==> config.mk <==
export PLATFORM = ihp-sg13g2
export DESIGN_NAME = add16_pipe
export DESIGN_NICKNAME = d
export VERILOG_FILES = /design/src/rtl/dp_pkg.sv /design/src/rtl/add16_pipe_add8.sv /design/src/rtl/add16_pipe.sv
export SDC_FILE = /design/constraint.sdc
export NUM_CORES = 1
export LEC_CHECK = 0
export ABC_AREA = 1
export BUFFER_PORTS_ARGS = -buffer_cell sg13g2_buf_2
export CORE_ASPECT_RATIO = 0.8
export CORE_MARGIN = 17
export CORE_UTILIZATION = 41
export CTS_CLUSTER_SIZE = 6
export DETAILED_ROUTE_END_ITERATION = 8
export GPL_TIMING_DRIVEN = 0
export PLACE_DENSITY_LB_ADDON = 0.25
export SLEW_MARGIN = 20
export SYNTH_ARGS = -nofsm -noshare
export SYNTH_HDL_FRONTEND = slang
export SYNTH_HIERARCHICAL = 1
export SYNTH_SLANG_ARGS = --single-unit
export TNS_END_PERCENT = 10
==> constraint.sdc <==
create_clock -name clk -period 1.8 [get_ports clk]
set_input_delay 0.27 -clock clk [delete_from_list [all_inputs] [get_ports clk]]
set_output_delay 0.27 -clock clk [all_outputs]
set_load 0.05 [all_outputs]
==> src/rtl/dp_pkg.sv <==
// Shared datapath constants and operand type for the 16-bit arithmetic pipeline.
package dp_pkg;

  localparam int unsigned DP_WIDTH = 16;
  localparam int unsigned DP_HALF  = DP_WIDTH / 2;

  typedef logic [DP_WIDTH-1:0] dp_word_t;

endpackage : dp_pkg

==> src/rtl/add16_pipe_add8.sv <==
// Combinational ripple adder (Add8) built from single-bit Full_adder cells;
// one instance per pipeline stage.
module Full_adder (
  input  logic a,
  input  logic b,
  input  logic cin,
  output logic s,
  output logic cout
);

  logic w_p;

  assign w_p  = a ^ b;
  assign s    = w_p ^ cin;
  assign cout = (a & b) | (cin & w_p);

endmodule : Full_adder

module Add8
  import dp_pkg::*;
#(
  parameter int unsigned WIDTH = DP_HALF
) (
  input  logic [WIDTH-1:0] a,
  input  logic [WIDTH-1:0] b,
  input  logic             cin,
  output logic [WIDTH-1:0] sum,
  output logic             cout
);

  logic [WIDTH:0] w_c;

  assign w_c[0] = cin;

  for (genvar g = 0; g < WIDTH; g++) begin : g_bit
    Full_adder u_fa (
      .a    (a[g]),
      .b    (b[g]),
      .cin  (w_c[g]),
      .s    (sum[g]),
      .cout (w_c[g+1])
    );
  end

  assign cout = w_c[WIDTH];

endmodule : Add8

==> src/rtl/add16_pipe.sv <==
// Two-stage pipelined adder: low half in stage 1, high half in stage 2, valid/ready
// on both sides. Define ADD16_OVF_EN to add the registered signed-overflow output ovf.
module add16_pipe
  import dp_pkg::*;
#(
  parameter int unsigned WIDTH = DP_WIDTH
) (
  input  logic             clk,
  input  logic             rst,
  input  logic             in_valid,
  output logic             in_ready,
  input  logic [WIDTH-1:0] a,
  input  logic [WIDTH-1:0] b,
  input  logic             cin,
  output logic             out_valid,
  input  logic             out_ready,
  output logic [WIDTH-1:0] o,
  output logic             carry
`ifdef ADD16_OVF_EN
  ,
  output logic             ovf
`endif
);

  localparam int unsigned HALF = WIDTH / 2;

  logic            w_s1_en;
  logic            w_s2_en;
  logic [HALF-1:0] w_lo_sum;
  logic            w_lo_c;
  logic [HALF-1:0] w_hi_sum;
  logic            w_hi_c;

  logic            r_s1_valid;
  logic [HALF-1:0] r_s1_lo;
  logic            r_s1_c8;
  logic [HALF-1:0] r_s1_ahi;
  logic [HALF-1:0] r_s1_bhi;

  logic             r_out_valid;
  logic [WIDTH-1:0] r_o;
  logic             r_carry;

  // No skid buffer: a stalled output propagates straight back to in_ready.
  assign w_s2_en  = !r_out_valid || out_ready;
  assign w_s1_en  = !r_s1_valid || w_s2_en;
  assign in_ready = w_s1_en;

  Add8 #(.WIDTH(HALF)) u_add_lo (
    .a    (a[HALF-1:0]),
    .b    (b[HALF-1:0]),
    .cin  (cin),
    .sum  (w_lo_sum),
    .cout (w_lo_c)
  );

  Add8 #(.WIDTH(HALF)) u_add_hi (
    .a    (r_s1_ahi),
    .b    (r_s1_bhi),
    .cin  (r_s1_c8),
    .sum  (w_hi_sum),
    .cout (w_hi_c)
  );

  always_ff @(posedge clk) begin
    if (rst) begin
      r_s1_valid <= 1'b0;
      r_s1_lo    <= '0;
      r_s1_c8    <= 1'b0;
      r_s1_ahi   <= '0;
      r_s1_bhi   <= '0;
    end else if (w_s1_en) begin
      r_s1_valid <= in_valid;
      r_s1_lo    <= w_lo_sum;
      r_s1_c8    <= w_lo_c;
      r_s1_ahi   <= a[WIDTH-1:HALF];
      r_s1_bhi   <= b[WIDTH-1:HALF];
    end
  end

  always_ff @(posedge clk) begin
    if (rst) begin
      r_out_valid <= 1'b0;
      r_o         <= '0;
      r_carry     <= 1'b0;
    end else if (w_s2_en) begin
      r_out_valid <= r_s1_valid;
      r_o         <= {w_hi_sum, r_s1_lo};
      r_carry     <= w_hi_c;
    end
  end

`ifdef ADD16_OVF_EN
  logic r_ovf;

  // Operand sign bits are the MSBs of the high halves already held in stage 1.
  always_ff @(posedge clk) begin
    if (rst) begin
      r_ovf <= 1'b0;
    end else if (w_s2_en) begin
      r_ovf <= (r_s1_ahi[HALF-1] == r_s1_bhi[HALF-1]) &&
               (w_hi_sum[HALF-1] != r_s1_ahi[HALF-1]);
    end
  end

  assign ovf = r_ovf;
`endif

  assign out_valid = r_out_valid;
  assign o         = r_o;
  assign carry     = r_carry;

endmodule : add16_pipe

==> metrics.txt, run 1 <==
worst hold path class=in -> reg; clock root buffer master=buf_4; cell with the most instances after synthesis=nand2_1; Hold Crit Start=in_valid; DR pass1 iterations=4; Reg-to-Reg End=o[10]; Die Area=21800 sq um; RSZ-0062 raised after global routing=true; global-route wire length before repair=18.6 mm; CTS tree=done; max cap viols=0; number of tap instances=0; Comb pwr share=21.2%; largest net degree at the start of global routing=9; wl on Metal2=6.21 mm; Slowest cell on crit path=dfrbpq_2; Row Count=26; final cell count without fillers=689; cell count after synthesis=444; outcome=complete, but fails checks; largest cells by area after synthesis=dfrbpq_1 41%, nand2_1 17%, inv_1 10%, nor2_1 4.7%, xnor2_1 4.4%; syn_area_per_cell=11.9 sq um; Sink Count=44; Core Box Area=12400 sq um; hold buffers post-CTS=0; Max FO, Critical Path=3; clock network fraction of total power=17.6%; Worst VDD drop=5660 uV; H-Tree Depth=3; Max Clk Rate=468 MHz; Worst path max stage delay=0.20 ns; clock slew at reported path FFs=0.05 ns; grt ovf=0; DRT antenna net count=0; R2R depth=27; Netlist cell types=19; Synth top area share=40.8%; max-fanout violation count=0; die width=161 um; CP arrival=2.25 ns; Synth warnings=21; IO Count=56; prevailing post-synth register cell=dfrbpq_1; # DRC=0; Critical Path End Type=register; Final Setup Violations=12; drt initial violations=191; Initial Util=42.6%; Top cell by count, worst path=buf_1; worst skew pair latency=0.23 ns; Slew @ Worst Pin=0.203 ns; r2r startpoint=r_s1_bhi[0]; vias in the first global route=3257; register area share after synthesis=40.8%; antenna violations before repair=0; Yosys reg bits=44; fin worst setup slack=-0.338 ns; fin. max-slew vios=0; Tmin final=2.14 ns; clk buf depth=2; Int Pwr=1.82 mW; Nets=724; commonest cells in the netlist=123 x nand2_1, 101 x inv_1, 44 x dfrbpq_1; Placer Congestion=0.499; Switch Pwr=530 uW; Syn-to-layout area delta=40.5%; fin util=59.8%; Final HPWL DP=7.76 mm; CP Class=reg -> reg; power per cell area=317 nW/um^2; routed wl Metal3=4.71 mm; clock skew=0.00593 ns; Port Buffers=55; total CTS buffers=9; Net Sw Frac=22.5%; Hold EP=r_s1_valid; top cell type by total area after synthesis=dfrbpq_1; failing checks=negative setup slack; dpl cells=554; Antenna diodes=0; flop2flop setup slack=-0.34 ns; DR WL/cell=16.9 um; Worst slew margin=91.9%; Seq pwr share=61.3%; Setup crit start kind=register; mapped cell area=5280 sq um; via/cell ratio=4.58; Hold Path Stages=3; Die Height=136 um; Leak Pwr=346 nW; Total Routed Length=11.6 mm; DR vias=3156; Routed Metal4 length=706 um; Hold Violations, Final=0; fin crit share=119%; proportion of layout cells with a drive suffix above 1=21.2%; Total GRT Usage=7.41%; critical path required time=1.91 ns
## flip-flops by register name, summed over array words and instances (netlist names)
name	cells
r_s1_bhi	8
r_s1_c8	1
r_s1_valid	1
carry	1
o	16
r_s1_ahi	8
out_valid	1
r_s1_lo	8
## layout make-up
| cell class | count | area [sq um] |
|---|---|---|
| buffer | 12 | 169 |
| clock buffer | 9 | 131 |
| clock inverter | 4 | 21.8 |
| fill | 717 | 4990 |
| inverter | 119 | 713 |
| multi-input combinational | 268 | 2310 |
| sequential | 44 | 2160 |
| tie | 44 | 319 |
| timing repair buffer | 189 | 1600 |
## placed cells by master (no fill, tap or decap)
cell type and n:
buf_2 75, buf_1 116, buf_4 13, inv_2 19, dfrbpq_1 42, nand2_1 116, a21oi_1 2, nor3_2 2
nor2_2 2, nand2_2 24, buf_8 4, nor3_1 15, xnor2_1 16, dfrbpq_2 2, buf_16 2, tiehi 44
nor2_1 33, inv_4 1, nor2b_1 25, nand3_1 17, inv_1 101, inv_8 2, o21ai_1 16
## stage by stage
stage          worst slack (ns)  instance area (sq um)  power (mW)  hold slack (ns)  TNS (ns)
4_1_cts                  -0.108                   7340        2.32            0.247    -0.765
6_report                 -0.338                   7420        2.35            0.243     -2.68
5_1_grt                  -0.517                   7420        2.46            0.237     -5.37
3_3_place_gp             -0.318                   6110        1.79            0.303     -1.15
2_1_floorplan           -0.0118                   5610        1.70            0.285   -0.0118
3_5_place_dp             -0.399                   6200        1.81            0.301     -1.54
## worst max-delay path: cells and delay by family (launching register included)
family | cells | cell delay (ns)
AND/OR/NAND/NOR | 5 | 0.25
flip-flops | 1 | 0.20
AO/OA/AOI/OAI | 2 | 0.27
buffers and inverters | 20 | 1.31
## metal layers
layer | share of wire, % | track usage (%)
Metal2 | 53 | 19.5
Metal3 | 41 | 10.9
Metal4 | 6.1 | 0.562
Metal5 | 0 | 0
## how the worst max path moves through the flow
stage,endpoint,slack [ns],start
after floorplan,r_s1_c8,-0.01,a[0]
after global placement,r_s1_c8,-0.32,a[0]
after detailed placement,r_s1_c8,-0.40,a[0]
after CTS,o[15],-0.11,r_s1_bhi[0]
after global routing,o[15],-0.52,r_s1_bhi[0]
final,o[10],-0.34,r_s1_bhi[0]
## timing repair
item | in CTS | in global routing
setup buffers | 123 | 1
resized for setup | 11 | 32
pin swaps | 28 | 14
endpoints found under the setup margin | 5 | 13
endpoints found under the hold margin | 0 | 0
## cell families after synthesis
logic type,after synthesis,synth area share [%]
compound gates,18,3.09
simple gates,234,35.4
buf+inv,131,16.1
xor+xnor,16,4.40
flops,44,40.8
other cells,1,0.137
## power groups by stage
stage / Combinational [mW] / Sequential [mW] / Clock, mW
floorplan: 0.195 / 1.50 / 0
detailed placement: 0.352 / 1.46 / 0
CTS: 0.454 / 1.44 / 0.428
global route: 0.554 / 1.45 / 0.463
global placement: 0.338 / 1.45 / 0
finish: 0.497 / 1.44 / 0.413
(Power assumes the default switching activity.)
==> run 2, diff against run 1 <==
ABC_AREA = not set   (was 1)
MAX_ROUTING_LAYER = Metal4   (was not set)
PLACE_DENSITY = 0.66   (was not set)
PLACE_DENSITY_LB_ADDON = not set   (was 0.25)
==> metrics.txt, run 2 <==
Synth top area share=46.8% (was 40.8%); Critical Path Start=r_s1_bhi[0] (unchanged); CP Class=reg -> reg (unchanged); Total GRT Usage=9.00% (was 7.41%); clk buf depth=2 (unchanged); Hold Violations, Final=0 (unchanged); Final Setup Violations=0 (was 12); Setup crit start kind=register (unchanged); flop2flop setup slack=0.03 ns (was -0.34 ns); Syn-to-layout area delta=30.7% (was 40.5%); sum of negative setup slack=0 ns (was -2.68 ns); Yosys reg bits=44 (unchanged); proportion of layout cells with a drive suffix above 1=36.4% (was 21.2%); largest cells by area after synthesis=dfrbpq_1 47%, xnor2_1 10%, a21oi_1 8.1%, nand2_1 6.5%, a21oi_2 6.0% (was dfrbpq_1 41%, nand2_1 17%, inv_1 10%, nor2_1 4.7%, xnor2_1 4.4%); max cap viols=0 (unchanged); Synth warnings=21 (unchanged); total CTS buffers=9 (unchanged); CP Buf/Inv Count=0 (was 20); DR pass1 iterations=4 (unchanged); Max Clk Rate=566 MHz (was 468 MHz); Worst slew margin=87.8% (was 91.9%); Die Area=19700 sq um (was 21800 sq um); Top cell by count, worst path=a21oi_2 (was buf_1); number of tap instances=0 (unchanged); mapped cell area=4610 sq um (was 5280 sq um); fin. max-slew vios=0 (unchanged); Compound-Gate Fraction of Synth Area=14.0% (was 3.09%); global-route wire length before repair=13.8 mm (was 18.6 mm); largest net degree at the start of global routing=9 (unchanged); DR vias=2095 (was 3156); outcome=finished, final reports clean (was complete, but fails checks); Nets=461 (was 724); worst hold path class=in -> reg (unchanged); die width=153 um (was 161 um); Worst VDD drop=4860 uV (was 5660 uV); worst skew pair latency=0.24 ns (was 0.23 ns); Hold Crit Start=b[12] (was in_valid); top cell type by total area after synthesis=dfrbpq_1 (unchanged); RSZ-0062 raised after global routing=true (unchanged); CP cell instances=a21oi_2 > nor2_2 > a21oi_2 > nor2_2 > a21oi_2 > nor2_2 > a21oi_2 > nor2_2 > a21oi_2 > nor2_2 > a21oi_2 > nor2_2 > a21oi_2 > nor2_2 > xnor2_1 > xnor2_1 > nand2_1 > a21oi_2; vias in the first global route=2286 (was 3257); power per cell area=368 nW/um^2 (was 317 nW/um^2); # DRC=0 (unchanged); drt initial violations=62 (was 191); syn_area_per_cell=16.7 sq um (was 11.9 sq um); clock root buffer master=buf_4 (unchanged); Die Height=129 um (was 136 um); DR WL/cell=20.8 um (was 16.9 um); CP arrival=1.88 ns (was 2.25 ns); Tmin final=1.77 ns (was 2.14 ns); Core Box Area=10700 sq um (was 12400 sq um); clock slew at reported path FFs=0.05 ns (about the same); post-synthesis simple-gate area fraction=21.4% (was 35.4%); Pwr Total=2.22 mW (was 2.35 mW); antenna violations before repair=0 (unchanged); post-synthesis xor/xnor area fraction=10.1% (was 4.40%); prevailing post-synth register cell=dfrbpq_1 (unchanged); register area share after synthesis=46.8% (was 40.8%); DRT antenna net count=0 (unchanged); main combinational cell family by area after synthesis=simple AND/OR/NAND/NOR gates (unchanged); most common cell after layout, fill and taps aside=buf_2; Max FO, Critical Path=3 (unchanged); via/cell ratio=4.92 (was 4.58); largest delay contributor family on the critical path=simple AND/OR/NAND/NOR gates (was buffers and inverters); most frequent cells in the layout=60 x buf_2, 44 x tiehi, 41 x dfrbpq_1, 40 x buf_1, 40 x nand2_1 (was 116 x nand2_1, 116 x buf_1, 101 x inv_1, 75 x buf_2, 44 x tiehi); CTS tree=done (unchanged); cell with the most instances after synthesis=dfrbpq_1 (was nand2_1); Total Routed Length=8.86 mm (was 11.6 mm); Final HPWL DP=6.99 mm (was 7.76 mm); Port Buffers=54 (was 55); max reg flops=16 (unchanged); Critical Path End Type=register (unchanged); H-Tree Depth=3 (unchanged); critical path required time=1.91 ns (about the same); Worst path max stage delay=0.20 ns (about the same); Slowest cell on crit path=dfrbpq_2 (unchanged); DP Area=5570 sq um (was 6200 sq um); post-synthesis mux area share=0% (unchanged); Final Cell Area=6030 sq um (was 7420 sq um); commonest cells in the netlist=44 x dfrbpq_1, 41 x a21oi_1, 41 x nand2_1 (was 123 x nand2_1, 101 x inv_1, 44 x dfrbpq_1); fin crit share=98.2% (was 119%); cell count after synthesis=276 (was 444); Sink Count=44 (unchanged); Leak Pwr=323 nW (was 346 nW); max-fanout violation count=0 (unchanged); clock skew=0.00776 ns (was 0.00593 ns); grt ovf=0 (unchanged); r2r startpoint=r_s1_bhi[0] (unchanged); Antenna diodes=0 (unchanged); Row Count=24 (was 26); Netlist cell types=18 (was 19); IO Count=56 (unchanged); fin util=56.3% (was 59.8%); Placer Congestion=0.604 (was 0.499); Slew @ Worst Pin=0.305 ns (was 0.203 ns); Initial Util=43.0% (was 42.6%); worst hold margin=0.195 ns (was 0.243 ns)
-- run 2: cell count changes in the layout (fill, tap and decap cells not counted), moves of 13 or more --
| cell | change |
|---|---|
| inv_1 | -95 |
| buf_1 | -76 |
| nand2_1 | -76 |
| a21oi_2 | +36 |
| nor2b_1 | -25 |
| a21oi_1 | +22 |
| inv_2 | -19 |
| nor2_1 | -16 |
| o21ai_1 | -16 |
| xnor2_1 | +16 |
| buf_2 | -15 |
| nor3_1 | -15 |
| nor2_2 | +13 |
-- run 2: cell type report --
class / instances / area (sq um)
fillers: 627 / 4680
multi-input cells: 211 / 2250
flip-flops and latches: 44 / 2160
repair buffers: 94 / 797
plain buffers: 18 / 337
tie cells: 44 / 319
clock buffers: 9 / 131
clock inverters: 4 / 21.8
inverters: 2 / 10.9
-- run 2: metrics by stage --
step / worst slack, ns / std cells
floorplan: -0.00554 / 319
detailed placement: -0.282 / 389
CTS: -0.0238 / 420
finish: 0.0318 / 426
global placement: -0.182 / 373
global route: -0.111 / 426
-- run 2: cell families (layout without fill, tap and decap cells) --
logic type | Yosys count | after routing
simple gates | 119 | 119
xor+xnor | 32 | 32
flops | 44 | 44
compound gates | 60 | 60
other cells | 1 | 44
buf+inv | 20 | 127
-- run 2: final timing paths --
| kind | endpoint | depth (start not counted) |
|---|---|---|
| min | r_s1_bhi[4] | 3 |
| min reg2reg | o[8] | 2 |
| max reg2reg | o[15] | 18 |
| max | o[15] | 18 |
-- run 2: what timing repair did --
action,CTS,global route
setup buffers,19,8
pin swaps,14,30
endpoints found under the setup margin,5,7
resized for setup,14,17
hold buffers,0,0
-- run 2: where the power goes --
part | internal (mW) | switching [mW]
clock network | 0.190 | 0.221
logic | 0.148 | 0.211
registers | 1.41 | 0.0342
-- run 2: worst reg2reg max path, delay by kind of cell, from the launching register on --
kind / cells / stage delay, ns
flip-flops: 1 / 0.20
AO/OA/AOI/OAI: 8 / 0.57
XOR/XNOR: 2 / 0.20
AND/OR/NAND/NOR: 8 / 0.65
-- run 2: per-layer routing --
layer	part of all wire, %	wire length (um)	GRT usage [%]	vias up
Metal2	53	4690	15.6	884
Metal5	0	0	-	-
Metal4	0.50	44	0	0
Metal1	-	-	-	1198
Metal3	47	4130	10.7	13
==> run 3, diff against run 2 <==
CELL_PAD_IN_SITES_DETAIL_PLACEMENT = 1   (was not set)
CELL_PAD_IN_SITES_GLOBAL_PLACEMENT = 2   (was not set)
CORE_UTILIZATION = 32   (was 41)
PLACE_DENSITY = 0.79   (was 0.66)
SYNTH_HIERARCHICAL = not set   (was 1)
==> metrics.txt, run 3 <==
worst hold margin=0.206 ns (was 0.195 ns); Critical Path Start=out_valid (was r_s1_bhi[0]); vias in the first global route=2596 (was 2286); Row Count=27 (was 24); Initial Util=33.7% (was 43.0%); Compound-Gate Fraction of Synth Area=16.6% (was 14.0%); global-route wire length before repair=16.4 mm (was 13.8 mm); commonest cells in the netlist=76 x nand2_1, 44 x dfrbpq_1, 39 x a21oi_1 (was 44 x dfrbpq_1, 41 x a21oi_1, 41 x nand2_1); max-fanout violation count=0 (unchanged); Total GRT Usage=8.63% (was 9.00%); via/cell ratio=5.36 (was 4.92); flop2flop setup slack=0.34 ns (was 0.03 ns); Synth top area share=46.7% (was 46.8%); IO Count=56 (unchanged); CP Buf/Inv Count=7 (was 0); Total Routed Length=10.5 mm (was 8.86 mm); cell count along the critical path=9 (was 18); CP cell instances=nand2b_1 > buf_2 > buf_2 > nor2_2 > inv_2 > buf_2 > buf_2 > buf_4 > buf_2 (was a21oi_2 > nor2_2 > a21oi_2 > nor2_2 > a21oi_2 > nor2_2 > a21oi_2 > nor2_2 > a21oi_2 > nor2_2 > a21oi_2 > nor2_2 > a21oi_2 > nor2_2 > xnor2_1 > xnor2_1 > nand2_1 > a21oi_2); post-synthesis xor/xnor area fraction=7.87% (was 10.1%); Slew @ Worst Pin=0.249 ns (was 0.305 ns); cell with the most instances after synthesis=nand2_1 (was dfrbpq_1); Syn-to-layout area delta=23.3% (was 30.7%); Synth warnings=1 (was 21); max cap viols=0 (unchanged); most frequent cells in the layout=76 x nand2_1, 60 x buf_2, 44 x dfrbpq_1, 44 x tiehi, 39 x a21oi_1 (was 60 x buf_2, 44 x tiehi, 41 x dfrbpq_1, 40 x buf_1, 40 x nand2_1); Antenna diodes=0 (unchanged); syn_area_per_cell=14.7 sq um (was 16.7 sq um); DR vias=2358 (was 2095); H-Tree Depth=3 (unchanged); antenna violations before repair=0 (unchanged); largest net degree at the start of global routing=9 (unchanged); number of tap instances=0 (unchanged); max reg flops=16 (unchanged); mapped cell area=4610 sq um (about the same); fin. max-slew vios=0 (unchanged); r2r startpoint=out_valid (was r_s1_bhi[0]); clk buf depth=2 (unchanged); Nets=475 (was 461); Sink Count=44 (unchanged); Port Buffers=55 (was 54); CTS tree=done (unchanged); Pwr Total=2.20 mW (was 2.22 mW); register area share after synthesis=46.7% (was 46.8%); fin util=41.6% (was 56.3%); largest delay contributor family on the critical path=buffers and inverters (was simple AND/OR/NAND/NOR gates); worst setup path endpoint=in_ready (was o[15]); worst skew pair latency=0.23 ns (was 0.24 ns); grt ovf=0 (unchanged); most common cell after layout, fill and taps aside=nand2_1 (was buf_2); critical path required time=1.53 ns (was 1.91 ns); Die Height=141 um (was 129 um); proportion of layout cells with a drive suffix above 1=17.0% (was 36.4%); Worst slew margin=90.1% (was 87.8%); Max FO, Critical Path=8 (was 3); post-synthesis simple-gate area fraction=25.1% (was 21.4%); Final HPWL DP=8.58 mm (was 6.99 mm); Worst VDD drop=7490 uV (was 4860 uV); Setup crit start kind=register (unchanged); pre-CTS setup slack=-0.0881 ns (was -0.282 ns); Worst path max stage delay=0.21 ns (was 0.20 ns); cell count after synthesis=314 (was 276); Hold Violations, Final=0 (unchanged); Reg-to-Reg End=r_s1_ahi[7] (was o[15]); post-synthesis mux area share=0.393% (was 0%); drt initial violations=132 (was 62); main combinational cell family by area after synthesis=simple AND/OR/NAND/NOR gates (unchanged); Leak Pwr=473 nW (was 323 nW); hold buffers post-CTS=0 (unchanged); outcome=finished, final reports clean (unchanged); Placer Congestion=0.596 (was 0.604); Yosys reg bits=44 (unchanged); power per cell area=387 nW/um^2 (was 368 nW/um^2); clock skew=0.00733 ns (was 0.00776 ns); # DRC=0 (unchanged); R2R depth=11 (was 18); fin worst setup slack=0.184 ns (was 0.0318 ns); top cell type by total area after synthesis=dfrbpq_1 (unchanged); Slowest cell on crit path=dfrbpq_1 (was dfrbpq_2); Critical Path End Type=output port (was register); Top cell by count, worst path=buf_2 (was a21oi_2); Netlist cell types=30 (was 18); RSZ-0062 raised after global routing=false (was true); Max Clk Rate=619 MHz (was 566 MHz); Tmin final=1.62 ns (was 1.77 ns); CP Class=reg -> out (was reg -> reg); clock slew at reported path FFs=0.05 ns (about the same); Core Box Area=13700 sq um (was 10700 sq um); Die Area=23800 sq um (was 19700 sq um); total CTS buffers=9 (unchanged); DRT antenna net count=0 (unchanged); DR pass1 iterations=4 (unchanged); DR WL/cell=23.8 um (was 20.8 um); prevailing post-synth register cell=dfrbpq_1 (unchanged); Final Setup Violations=0 (unchanged); largest cells by area after synthesis=dfrbpq_1 47%, nand2_1 12%, a21oi_1 7.7%, o21ai_1 5.1%, xnor2_1 5.0% (was dfrbpq_1 47%, xnor2_1 10%, a21oi_1 8.1%, nand2_1 6.5%, a21oi_2 6.0%); die width=168 um (was 153 um); fin crit share=89.8% (was 98.2%); worst hold path class=in -> reg (unchanged); CP arrival=1.35 ns (was 1.88 ns); clock root buffer master=buf_4 (unchanged)
## run 3: how the worst min path moves through the flow
stage	start	end	slack, ns	cells after the start
2_1_floorplan	r_s1_lo[5]	r_s1_lo[5]	0.27	2
3_3_place_gp	r_s1_lo[0]	r_s1_lo[0]	0.28	2
3_5_place_dp	o[6]	o[6]	0.29	2
4_1_cts	b[11]	r_s1_bhi[3]	0.20	3
5_1_grt	b[9]	r_s1_bhi[1]	0.19	3
6_report	b[11]	r_s1_bhi[3]	0.21	3
## run 3: cells by family after synthesis
kind of cell           count (synthesis)
AO/OA/AOI/OAI                         79
XOR/XNOR                              25
buffers and inverters                 20
flip-flops                            44
multiplexers                           1
other                                  1
AND/OR/NAND/NOR                      144
## run 3: routing by layer
layer	wire length, um	up-vias	GRT usage (%)	part of all wire (%)
Metal4	134	0	0	1.3
Metal1	-	1301	-	-
Metal2	5280	1035	14.5	50
Metal5	0	-	-	0
Metal3	5070	22	10.7	48
## run 3: metrics by stage
step | setup TNS [ns] | std cells | cell area, sq um
2_1_floorplan | 0 | 357 | 4920
3_3_place_gp | 0 | 412 | 5420
3_5_place_dp | -0.507 | 426 | 5520
4_1_cts | 0 | 440 | 5690
5_1_grt | 0 | 440 | 5690
6_report | 0 | 440 | 5690
## run 3: tightest hold or removal path, cell delays in order
cell and delay [ns]:
buf_2 0.06, nand2_1 0.03, a21oi_1 0.05
## run 3: power by group
part / total, mW / internal, mW / switching, mW
registers: 1.45 / 1.41 / 0.0352
clock network: 0.427 / 0.191 / 0.236
logic: 0.329 / 0.125 / 0.203
## run 3: cell type report
cell class	count	area, sq um
clock buffer	9	131
fill	1040	7980
timing repair buffer	70	611
inverter	7	39.9
tie	44	319
buffer	13	107
clock inverter	4	21.8
sequential	44	2160
multi-input combinational	249	2300
## run 3: repair_timing
| item | in CTS | in global routing |
|---|---|---|
| pin swaps | 1 | 0 |
| resized for setup | 1 | 1 |
| setup buffers | 1 | 0 |
| setup endpoints to repair | 1 | 1 |
